==> config.mk <==
export PLATFORM = ihp-sg13g2
export DESIGN_NAME = wb_arbiter
export DESIGN_NICKNAME = d
export VERILOG_FILES = /design/src/rtl/wb_arbiter.sv
export SDC_FILE = /design/constraint.sdc
export NUM_CORES = 1
export LEC_CHECK = 0
export BUFFER_PORTS_ARGS = -buffer_cell sg13g2_buf_2
export CAP_MARGIN = 40
export CORE_UTILIZATION = 35
export CTS_CLUSTER_SIZE = 4
export DETAILED_ROUTE_END_ITERATION = 10
export MAX_ROUTING_LAYER = Metal4
export PLACE_DENSITY = 0.84
export SYNTH_ARGS = -nofsm -noshare
export SYNTH_HDL_FRONTEND = slang
export SYNTH_SLANG_ARGS = --single-unit
==> constraint.sdc <==
create_clock -name clk_i -period 1.28 [get_ports clk_i]
set_input_delay 0.256 -clock clk_i [delete_from_list [all_inputs] [get_ports clk_i]]
set_output_delay 0.256 -clock clk_i [all_outputs]
set_load 0.02 [all_outputs]
==> src/rtl/wb_arbiter.sv <==
// Round-robin Wishbone classic arbiter: grants whole cyc-framed cycles, one cycle arbitration latency.
// Losers wait without stalling the winner; a watchdog aborts stb-without-ack with a one-cycle err.
module wb_arbiter #(
  parameter int NUM_MASTERS    = 2,
  parameter int ADDR_WIDTH     = 32,
  parameter int DATA_WIDTH     = 32,
  parameter int TIMEOUT_CYCLES = 255
) (
  input  logic                                clk_i,
  input  logic                                rst_i,
  input  logic [NUM_MASTERS-1:0]              m_cyc_i,
  input  logic [NUM_MASTERS-1:0]              m_stb_i,
  input  logic [NUM_MASTERS-1:0]              m_we_i,
  input  logic [NUM_MASTERS*ADDR_WIDTH-1:0]   m_adr_i,
  input  logic [NUM_MASTERS*DATA_WIDTH-1:0]   m_dat_i,
  input  logic [NUM_MASTERS*DATA_WIDTH/8-1:0] m_sel_i,
  output logic [NUM_MASTERS-1:0]              m_ack_o,
  output logic [NUM_MASTERS-1:0]              m_err_o,
  output logic [DATA_WIDTH-1:0]               m_dat_o,
  output logic                                s_cyc_o,
  output logic                                s_stb_o,
  output logic                                s_we_o,
  output logic [ADDR_WIDTH-1:0]               s_adr_o,
  output logic [DATA_WIDTH-1:0]               s_dat_o,
  output logic [DATA_WIDTH/8-1:0]             s_sel_o,
  input  logic                                s_ack_i,
  input  logic [DATA_WIDTH-1:0]               s_dat_i,
  output logic [NUM_MASTERS-1:0]              grant_o
);
  localparam int SW = DATA_WIDTH / 8;
  localparam int IW = (NUM_MASTERS > 1) ? $clog2(NUM_MASTERS) : 1;
  localparam int CW = (TIMEOUT_CYCLES > 1) ? $clog2(TIMEOUT_CYCLES) : 1;

  localparam logic [0:0]    IDLE     = 1'b0;
  localparam logic [0:0]    BUSY     = 1'b1;
  localparam logic [CW-1:0] CNT_LAST = CW'((TIMEOUT_CYCLES > 0) ? TIMEOUT_CYCLES - 1 : 0);
  localparam logic [IW-1:0] LAST_IDX = IW'(NUM_MASTERS - 1);

  logic [0:0]             state_q;
  logic [NUM_MASTERS-1:0] grant_q;
  logic [IW-1:0]          gidx_q;
  logic [IW-1:0]          ptr_q;
  logic [CW-1:0]          wd_cnt_q;
  logic [IW-1:0]          pick;
  logic [IW-1:0]          k_idx;
  logic                   pick_vld;
  logic                   busy;
  logic                   cyc_g;
  logic                   stb_g;
  logic                   stalled;
  logic                   wd_fire;

  // Scan from the farthest offset down so the requester nearest the pointer wins.
  always_comb begin
    int k;
    k        = 0;
    k_idx    = '0;
    pick     = ptr_q;
    pick_vld = 1'b0;
    for (int i = NUM_MASTERS - 1; i >= 0; i--) begin
      k = int'(ptr_q) + i;
      if (k >= NUM_MASTERS) k = k - NUM_MASTERS;
      k_idx = IW'(k);
      if (m_cyc_i[k_idx]) begin
        pick     = k_idx;
        pick_vld = 1'b1;
      end
    end
  end

  assign busy    = (state_q == BUSY);
  assign cyc_g   = busy & m_cyc_i[gidx_q];
  assign stb_g   = cyc_g & m_stb_i[gidx_q];
  assign stalled = stb_g & ~s_ack_i;
  // An ack on the final stalled cycle is not a stall, so ack beats the abort.
  assign wd_fire = (TIMEOUT_CYCLES > 0) && stalled && (wd_cnt_q == CNT_LAST);

  assign s_cyc_o = cyc_g;
  assign s_stb_o = stb_g & ~wd_fire;
  assign s_we_o  = busy & m_we_i[gidx_q];
  assign s_adr_o = busy ? m_adr_i[int'(gidx_q)*ADDR_WIDTH +: ADDR_WIDTH] : '0;
  assign s_dat_o = busy ? m_dat_i[int'(gidx_q)*DATA_WIDTH +: DATA_WIDTH] : '0;
  assign s_sel_o = busy ? m_sel_i[int'(gidx_q)*SW +: SW] : '0;
  assign m_dat_o = s_dat_i;
  assign grant_o = grant_q;

  always_comb begin
    m_ack_o = '0;
    m_err_o = '0;
    if (busy) begin
      m_ack_o[gidx_q] = s_ack_i & m_stb_i[gidx_q];
      m_err_o[gidx_q] = wd_fire;
    end
  end

  always_ff @(posedge clk_i or negedge rst_i) begin
    if (!rst_i) begin
      state_q  <= IDLE;
      grant_q  <= '0;
      gidx_q   <= '0;
      ptr_q    <= '0;
      wd_cnt_q <= '0;
    end else begin
      case (state_q)
        IDLE: begin
          if (pick_vld) begin
            state_q  <= BUSY;
            grant_q  <= NUM_MASTERS'(1) << pick;
            gidx_q   <= pick;
            wd_cnt_q <= '0;
          end
        end
        default: begin
          if (!cyc_g) begin
            state_q  <= IDLE;
            grant_q  <= '0;
            ptr_q    <= (gidx_q == LAST_IDX) ? '0 : gidx_q + 1'b1;
            wd_cnt_q <= '0;
          end else if (stalled && !wd_fire) begin
            wd_cnt_q <= wd_cnt_q + 1'b1;
          end else begin
            wd_cnt_q <= '0;
          end
        end
      endcase
    end
  end
endmodule

==> results of run 1 <==
stage by stage:
step	TNS (ps)	total power [mW]	cell area [sq um]	setup slack, ps
finish	0	3.20	5490	31.7
global route	-86.6	3.42	5490	-25.5
CTS	0	3.11	5380	1.52
global placement	0	2.85	5260	88.1
floorplan	0	1.95	3350	230
detailed placement	0	2.90	5260	77.1
layout by cell type, fill, tap and decap left out, types with 2 or more instances in the layout:
cell type and n:
sg13g2_buf_2 236, sg13g2_nor3_1 4, sg13g2_o21ai_1 5, sg13g2_inv_4 2, sg13g2_nand3_1 2, sg13g2_nand3b_1 2, sg13g2_buf_1 20, sg13g2_nor2_1 12
sg13g2_nand2_1 142, sg13g2_xnor2_1 6, sg13g2_dfrbpq_2 6, sg13g2_a21oi_2 2, sg13g2_inv_1 6, sg13g2_dfrbpq_1 7, sg13g2_nor2_2 2, sg13g2_nor2b_1 2
sg13g2_a21oi_1 73, sg13g2_nand2b_1 2, sg13g2_buf_4 9, sg13g2_buf_8 5, sg13g2_and4_1 2
routing by layer:
| layer | part of all wire | vias to the layer above |
|---|---|---|
| Metal1 | - | 1515 |
| Metal2 | 0.52 | 1369 |
| Metal5 | 0 | - |
| Metal4 | 0.031 | 0 |
| Metal3 | 0.44 | 85 |
area by class of cell:
class                           count  area (sq um)
Fill cell                         543          3720
Timing Repair Buffer              267          2490
Multi-Input combinational cell    266          2250
Sequential cell                    13           648
Inverter                            7          49.0
Clock buffer                        3          43.5
Clock inverter                      1          5.44
power groups by stage:
stage | Sequential [mW] | Clock, mW | Combinational, mW
floorplan | 0.669 | 0 | 1.28
detailed placement | 0.677 | 0 | 2.22
global placement | 0.672 | 0 | 2.17
finish | 0.685 | 0.171 | 2.34
global route | 0.690 | 0.193 | 2.54
CTS | 0.677 | 0.174 | 2.26
state kept, by name, summed over array words and instances (netlist names):
register	flops
wd_cnt_q	8
grant_o	2
busy	1
gidx_q	1
ptr_q	1
tightest hold or removal path: stages:
cell and delay, ps:
sg13g2_buf_2 100, sg13g2_inv_1 40, sg13g2_a21oi_1 50
timing repair:
item                       CTS  global route
hold endpoints to repair     0             0
hold buffers                 0             0
setup endpoints to repair   64            73
pin swaps                    1             5
setup buffers                4             2
gates resized for setup     11            27
worst paths after layout:
path | start | endpoint | slack [ps] | cells past startpoint
min reg2reg | wd_cnt_q[7] | wd_cnt_q[7] | 330 | 2
min | m_cyc_i[1] | busy | 310 | 3
max | wd_cnt_q[6] | m_err_o[0] | 30 | 5
max reg2reg | wd_cnt_q[6] | wd_cnt_q[6] | 60 | 8
min in group asynchronous | rst_i | grant_o[1] | 320 | 1
max in group asynchronous | rst_i | wd_cnt_q[2] | 690 | 2
kinds of logic (layout without fill, tap and decap cells):
family,Yosys count,count (layout),synth area share
xor gates and xnor gates,7,7,0.0303
AOI/OAI and AO/OA,81,81,0.223
buffers and inverters,64,278,0.146
and+or+nand+nor,177,177,0.405
DFF,13,13,0.190
muxes,1,1,0.00542
==> out/metrics.yaml, run 1 <==
tapCellCount: 0
outcome: "completed"
rsz0062_at_grt: "true"
finalSetupViolCount: 0
slew-limit-headroom: 0.897
synth_largest_type_area_fraction: 0.310
cp_cell_sequence: "nand4_1 -> nor4_2 -> nand2_2 -> nor2_2 -> buf_8"
dr_total_vias: 2969
antenna_cells_inserted: 0
power_switching_share: 0.475
detailedRoute.firstIterationViolations: 153
yosys_register_bits: 13
final_layout_size_suffix_gt1_frac: 0.476
die_w_microns: 133
initial_antenna_violation_count: 0
track_usage: 0.145
worstHoldPathType: "in -> reg"
wire_per_inst_microns: 25.6
signal_arrival_time_at_the_worst_endpoint_ps: 990
final_max_slew_viol_count: 0
cell_family_with_most_cp_delay: "simple AND/OR/NAND/NOR gates"
finish.cell_count_without_fillers: 557
drt_first_pass_iters: 4
maxClockFrequency_ghz: 0.801
leakage_nw: 269
sequentialPowerShare: 0.214
avgViaCountPerCell: 5.33
tritoncts: "built"
grt_start_max_net_pins: 9
worst_ep_required_time_ps: 1020
finish.net_count: 735
globalRoutemetal4Util: 0.00214
grtUsagemetal3: 0.159
hold_viol: 0
buffers_from_clock_root_to_sink_at_most: 2
floorplan.rows: 25
synth_area_per_cell_sq_um: 9.76
crit_path_max_fanout: 2
io_pins: 286
finalCriticalPeriod_ps: 1250
synth-warning-count: 1
startpoint_type: "register"
synth.top_cells.by_area: "sg13g2_nand2_1 (31%), sg13g2_a21oi_1 (20%), sg13g2_dfrbpq_1 (19%)"
power_density_nw_per_um2: 583
final.setup_skew_ps: 4.06
path_buf_inv: 1
groute.layer.metal2.usage: 0.267
power.internal_mw: 1.68
numPlacedInstances: 547
detailroute.wirelength.metal3_mm: 6.35
postSynthCellCount: 343
globalRoute.totalOverflow: 0
synth_flop_cell: "sg13g2_dfrbpq_1"
irDropWorstVdd_mv: 12.3
cts_buffer_count: 3
synth_fp_nets: 520
gp_congestion: 0.755
synth.top_cells.by_count: "sg13g2_nand2_1 (143), sg13g2_a21oi_1 (74), sg13g2_buf_1 (47), sg13g2_nor2_1 (14), sg13g2_dfrbpq_1 (13)"
final_period_util: 0.975
tightest_slew_ps: 258
grt-busiest-layer: "Metal2"
clk_latency_ps: 170
yosys.cell_count.top_type: "sg13g2_nand2_1"
seq_area_frac_synth: 0.190
wl_metal2_mm: 7.49
cpMaxStageDelayCell: "sg13g2_dfrbpq_2"
netlist_area_sq_um: 3350
clock_power_share: 0.054
worst_setup_hold_path_clk_slew_ps: 50
grt_pass1_wl_mm: 20.7
vias_in_the_first_global_route: 2978
ant_nets: 0
buffer_ports.inserted: 221
yosysTopAreaCell: "sg13g2_nand2_1"
htree_levels: 1
hpwl_mm: 12.6
total_switching_power_mw: 1.52
die-height_microns: 133
post-route-util: 0.596
pwr-share-comb: 0.732
layout-area-overhead-vs-synth_pct: 63.8
timing.critical_path.slowest_cell_delay_ps: 200
max_cap_violations: 0
clock-root-buffer: "sg13g2_buf_4"
initial_core_util: 0.364
tritoncts_num_sinks: 13
netlist-cell-type-count: 26
fp.dieArea_sq_um: 17600
coreArea_sq_um: 9210
post-route-drc-count: 0
wl_metal4_microns: 450
hold_slack_ps: 305
detail_route.wirelength_mm: 14.3
critical_path.endpoint_type: "output port"
critPathKind: "reg -> out"
max_fanout_violation_count: 0
No activity file was read; power rests on OpenSTA's default activity.
==> run 2, diff against run 1 <==
==> constraint.sdc (replaced) <==
create_clock -name clk_i -period 1.28 [get_ports clk_i]
set_input_delay 0.192 -clock clk_i [delete_from_list [all_inputs] [get_ports clk_i]]
set_output_delay 0.192 -clock clk_i [all_outputs]
set_load 0.02 [all_outputs]
==> out/metrics.yaml, run 2 (synthesis results as in run 1) <==
outcome: "completed"
power_density_nw_per_um2: 582
critPathKind: "reg -> out"
fp.dieArea_sq_um: 17600
ant_nets: 0
worst_ep_required_time_ps: 1090
buffers_from_clock_root_to_sink_at_most: 2
wire_per_inst_microns: 25.6
post-route-cell-area_sq_um: 5370
die-height_microns: 133
tritoncts: "built"
cts_buffer_count: 3
hold_viol: 0
initial_core_util: 0.364
maxClockFrequency_ghz: 0.827
finalSetupViolCount: 0
registers.top_by_ff_count: "wd_cnt_q"
final.setup.worst_slack_ps: 71.0
coreArea_sq_um: 9210
ff2ff_setup_slack_ps: 210
finalSetupTns_ps: 0
critical_path.endpoint_type: "output port"
tightest_slew_ps: 229
gp_congestion: 0.762
detailedRoute.firstIterationViolations: 122
signal_arrival_time_at_the_worst_endpoint_ps: 1020
finalCriticalPeriod_ps: 1210
leakage_nw: 273
final.setup_skew_ps: 1.34
numPlacedInstances: 549
die_w_microns: 133
buffer_ports.inserted: 221
max_fanout_violation_count: 0
drt_first_pass_iters: 4
final_layout_size_suffix_gt1_frac: 0.453
hpwl_mm: 12.6
tapCellCount: 0
antenna_cells_inserted: 0
grt_pass1_wl_mm: 20.5
worstHoldPathType: "in -> reg"
globalRoute.totalOverflow: 0
detail_route.wirelength_mm: 14.2
dr_total_vias: 2913
max_cap_violations: 0
largest_reg_flops: 8
crit_path_max_fanout: 3
layout-area-overhead-vs-synth_pct: 60.2
place_area_sq_um: 5240
avgViaCountPerCell: 5.26
track_usage: 0.143
worst_setup_hold_path_clk_slew_ps: 50
final_max_slew_viol_count: 0
clk_latency_ps: 170
detailedPlace.worstSlack_ps: 127
io_pins: 286
finish.cell_count_without_fillers: 554
floorplan.rows: 25
htree_levels: 1
rsz0062_at_grt: "false"
slew-limit-headroom: 0.909
clock-root-buffer: "sg13g2_buf_4"
grt_start_max_net_pins: 9
holdBufCountCts: 0
post-route-drc-count: 0
power.total_mw: 3.12
layout.cells.most_common: "sg13g2_buf_2"
vias_in_the_first_global_route: 2889
startpoint_type: "register"
irDropWorstVdd_mv: 8.42
finish.net_count: 732
initial_antenna_violation_count: 0
layout_common_cells: "sg13g2_buf_2 (234), sg13g2_nand2_1 (142), sg13g2_a21oi_1 (74)"
tritoncts_num_sinks: 13
final_period_util: 0.945
-- run 2: cell count changes in the layout (fill, tap and decap cells not counted), sizes merged --
cell | before | now
buf | 270 | 267
-- run 2: layer usage --
metal | wire length, microns | global-route usage | vias to the layer above | share of wire
Metal1 | - | - | 1508 | -
Metal2 | 7360 | 0.254 | 1323 | 0.52
Metal3 | 6440 | 0.167 | 82 | 0.45
Metal4 | 354 | 0.00214 | 0 | 0.025
Metal5 | 0 | - | - | 0
-- run 2: area by class of cell --
class | count | area [sq um]
Clock buffer | 3 | 43.5
Fill cell | 561 | 3840
Timing Repair Buffer | 264 | 2400
Multi-Input combinational cell | 266 | 2240
Clock inverter | 1 | 5.44
Inverter | 7 | 41.7
Sequential cell | 13 | 639
-- run 2: stage by stage --
stage | hold WS [ps] | utilization
after floorplan | 289 | -
after global placement | 290 | 0.569
after detailed placement | 301 | 0.569
after CTS | 237 | 0.577
after global routing | 245 | 0.583
final | 243 | 0.583
-- run 2: timing repair --
| action | CTS | global route |
|---|---|---|
| pin swaps | 1 | 1 |
| setup buffers | 1 | 0 |
| endpoints found under the setup margin | 34 | 63 |
| gates resized for setup | 4 | 18 |
-- run 2: critical path: stages, from the launching register on --
cell and delay [ps]:
sg13g2_dfrbpq_1 210, sg13g2_nand4_1 170, sg13g2_nor4_2 170, sg13g2_nand2_2 100
sg13g2_nor2_1 70, sg13g2_buf_2 110
-- run 2: path summary, 6_finish.rpt --
| check | from | cells past startpoint | endpoint |
|---|---|---|---|
| setup / recovery | wd_cnt_q[5] | 5 | m_err_o[0] |
| min in group asynchronous | rst_i | 1 | grant_o[0] |
| max in group asynchronous | rst_i | 2 | wd_cnt_q[4] |
| hold / removal | m_cyc_i[1] | 3 | busy |
| setup reg to reg | wd_cnt_q[5] | 5 | wd_cnt_q[1] |
| hold reg to reg | grant_o[1] | 2 | grant_o[1] |
-- run 2: power breakdown --
part | internal (mW) | switching, mW | total, mW
clock | 0.0889 | 0.0904 | 0.180
combinational | 0.902 | 1.37 | 2.27
sequential | 0.630 | 0.0427 | 0.672
==> run 3, diff against run 2 <==
--- a/config.mk
+++ b/config.mk
@@ -7,6 +7,7 @@
 export LEC_CHECK = 0
 export BUFFER_PORTS_ARGS = -buffer_cell sg13g2_buf_2
 export CAP_MARGIN = 40
+export CORE_ASPECT_RATIO = 1.2
 export CORE_UTILIZATION = 35
 export CTS_CLUSTER_SIZE = 4
 export DETAILED_ROUTE_END_ITERATION = 10
==> out/metrics.yaml, run 3 (synthesis results as in run 1) <==
avgViaCountPerCell: 5.26
buffers_from_clock_root_to_sink_at_most: 2
power_density_nw_per_um2: 578
wl_metal4_microns: 383
fp.dieArea_sq_um: 17700
vias_in_the_first_global_route: 2890
outcome: "completed"
power.internal_mw: 1.62
ff2ff_setup_slack_ps: 220
hold_viol: 0
wl_metal2_mm: 6.95
gp_congestion: 0.827
post-route-util: 0.596
reg2regPathDepth: 6
clock_power_share: 0.055
buffer_ports.inserted: 221
power_switching_share: 0.481
die_w_microns: 124
io_pins: 286
finalSetupTns_ps: 0
finalSetupViolCount: 0
grt_pass1_wl_mm: 20.0
ant_nets: 0
grt_start_max_net_pins: 9
drt_first_pass_iters: 4
numPlacedInstances: 551
post-route-drc-count: 0
floorplan.rows: 27
signal_arrival_time_at_the_worst_endpoint_ps: 1050
tightest_slew_ps: 229
largest_reg_flops: 8
layout.cells.most_common: "sg13g2_buf_2"
final.setup.worst_slack_ps: 36.2
finish.net_count: 736
worst_setup_hold_path_clk_slew_ps: 50
timing.hold.worst.start: "m_cyc_i[1]"
detail_route.wirelength_mm: 13.9
critPathKind: "reg -> out"
track_usage: 0.142
wire_per_inst_microns: 24.8
critPathLaunch: "gidx_q"
hold_slack_ps: 253
area.sequential_sq_um: 644
tritoncts_num_sinks: 13
tapCellCount: 0
startpoint_type: "register"
leakage_nw: 262
final.setup_skew_ps: 2.31
reg2reg_from: "busy"
pwr-share-comb: 0.729
dr_total_vias: 2936
fillerInstances: 538
registers.top_by_ff_count: "wd_cnt_q"
detailedPlace.worstSlack_ps: 114
post-route-cell-area_sq_um: 5400
irDropWorstVdd_mv: 9.08
final_max_slew_viol_count: 0
globalRoute.totalOverflow: 0
die-height_microns: 142
sequentialPowerShare: 0.215
worst_ep_required_time_ps: 1090
htree_levels: 1
coreArea_sq_um: 9060
maxClockFrequency_ghz: 0.804
layout-area-overhead-vs-synth_pct: 61.3
crit_path_max_fanout: 5
final_layout_size_suffix_gt1_frac: 0.461
tritoncts: "built"
finish.cell_count_without_fillers: 558
worstHoldPathType: "in -> reg"
layout_common_cells: "sg13g2_buf_2 (236), sg13g2_nand2_1 (143), sg13g2_a21oi_1 (72)"
detailedRoute.firstIterationViolations: 129
max_cap_violations: 0
total_switching_power_mw: 1.50
clk_latency_ps: 170
multi_input_comb_area_sq_um: 2240
place_area_sq_um: 5230
reg2reg_end: "wd_cnt_q[1]"
finalCriticalPeriod_ps: 1240
whs_endpoint: "busy"
max_fanout_violation_count: 0
clock-root-buffer: "sg13g2_buf_4"
initial_core_util: 0.370
critical_path.endpoint_type: "output port"
final_period_util: 0.972
slew-limit-headroom: 0.909
antenna_cells_inserted: 0
power.total_mw: 3.12
detailroute.wirelength.metal3_mm: 6.53
holdPathStages: 3
initial_antenna_violation_count: 0
hpwl_mm: 12.2
cts_buffer_count: 3
rsz0062_at_grt: "true"
[run 3: cell types whose count changed in the layout (fill, tap and decap cells not counted)]
cell             before  now
sg13g2_dfrbpq_1      12    9
sg13g2_dfrbpq_2       1    4
sg13g2_a21oi_1       74   72
sg13g2_a21oi_2        1    3
sg13g2_buf_1         23   25
sg13g2_buf_2        234  236
sg13g2_buf_4          9   10
sg13g2_buf_8          1    0
sg13g2_nand2_1      142  143
sg13g2_nand2_2        1    0
[run 3: per-layer routing]
metal   track usage  part of all wire
Metal2        0.250              0.50
Metal3        0.167              0.47
Metal4      0.00164             0.028
Metal5            -                 0
[run 3: repair_timing]
| action | in CTS | in global routing |
|---|---|---|
| setup endpoints to repair | 55 | 68 |
| pin swaps | 0 | 4 |
| hold buffers | 0 | 0 |
| gates cloned | 0 | 0 |
| setup buffers | 0 | 3 |
| gates resized for setup | 18 | 14 |
[run 3: worst max-delay path: stages, from the launching register on]
cell	delay [ps]
sg13g2_dfrbpq_2	210
sg13g2_buf_2	110
sg13g2_nand3b_1	160
sg13g2_buf_1	100
sg13g2_a221oi_1	160
sg13g2_buf_2	140
[run 3: area by class of cell]
cell class | instances | area share
clock buffers | 3 | 0.00806
clock inverters | 1 | 0.00101
inverters | 7 | 0.00772
multi-input cells | 266 | 0.415
flip-flops and latches | 13 | 0.119
repair buffers | 268 | 0.449
[run 3: worst max-delay path by stage]
| stage | end | slack [ps] |
|---|---|---|
| global route | m_err_o[1] | -50 |
| CTS | s_dat_o[14] | 7 |
| detailed placement | s_dat_o[11] | 110 |
| floorplan | m_err_o[0] | 290 |
| finish | s_stb_o | 40 |
| global placement | s_adr_o[13] | 190 |
[run 3: power by group through the flow]
stage	sequential, mW	clock [mW]	combinational, mW
global placement	0.667	0	2.13
CTS	0.668	0.179	2.23
floorplan	0.669	0	1.28
finish	0.673	0.173	2.28
detailed placement	0.673	0	2.18
global route	0.679	0.195	2.48
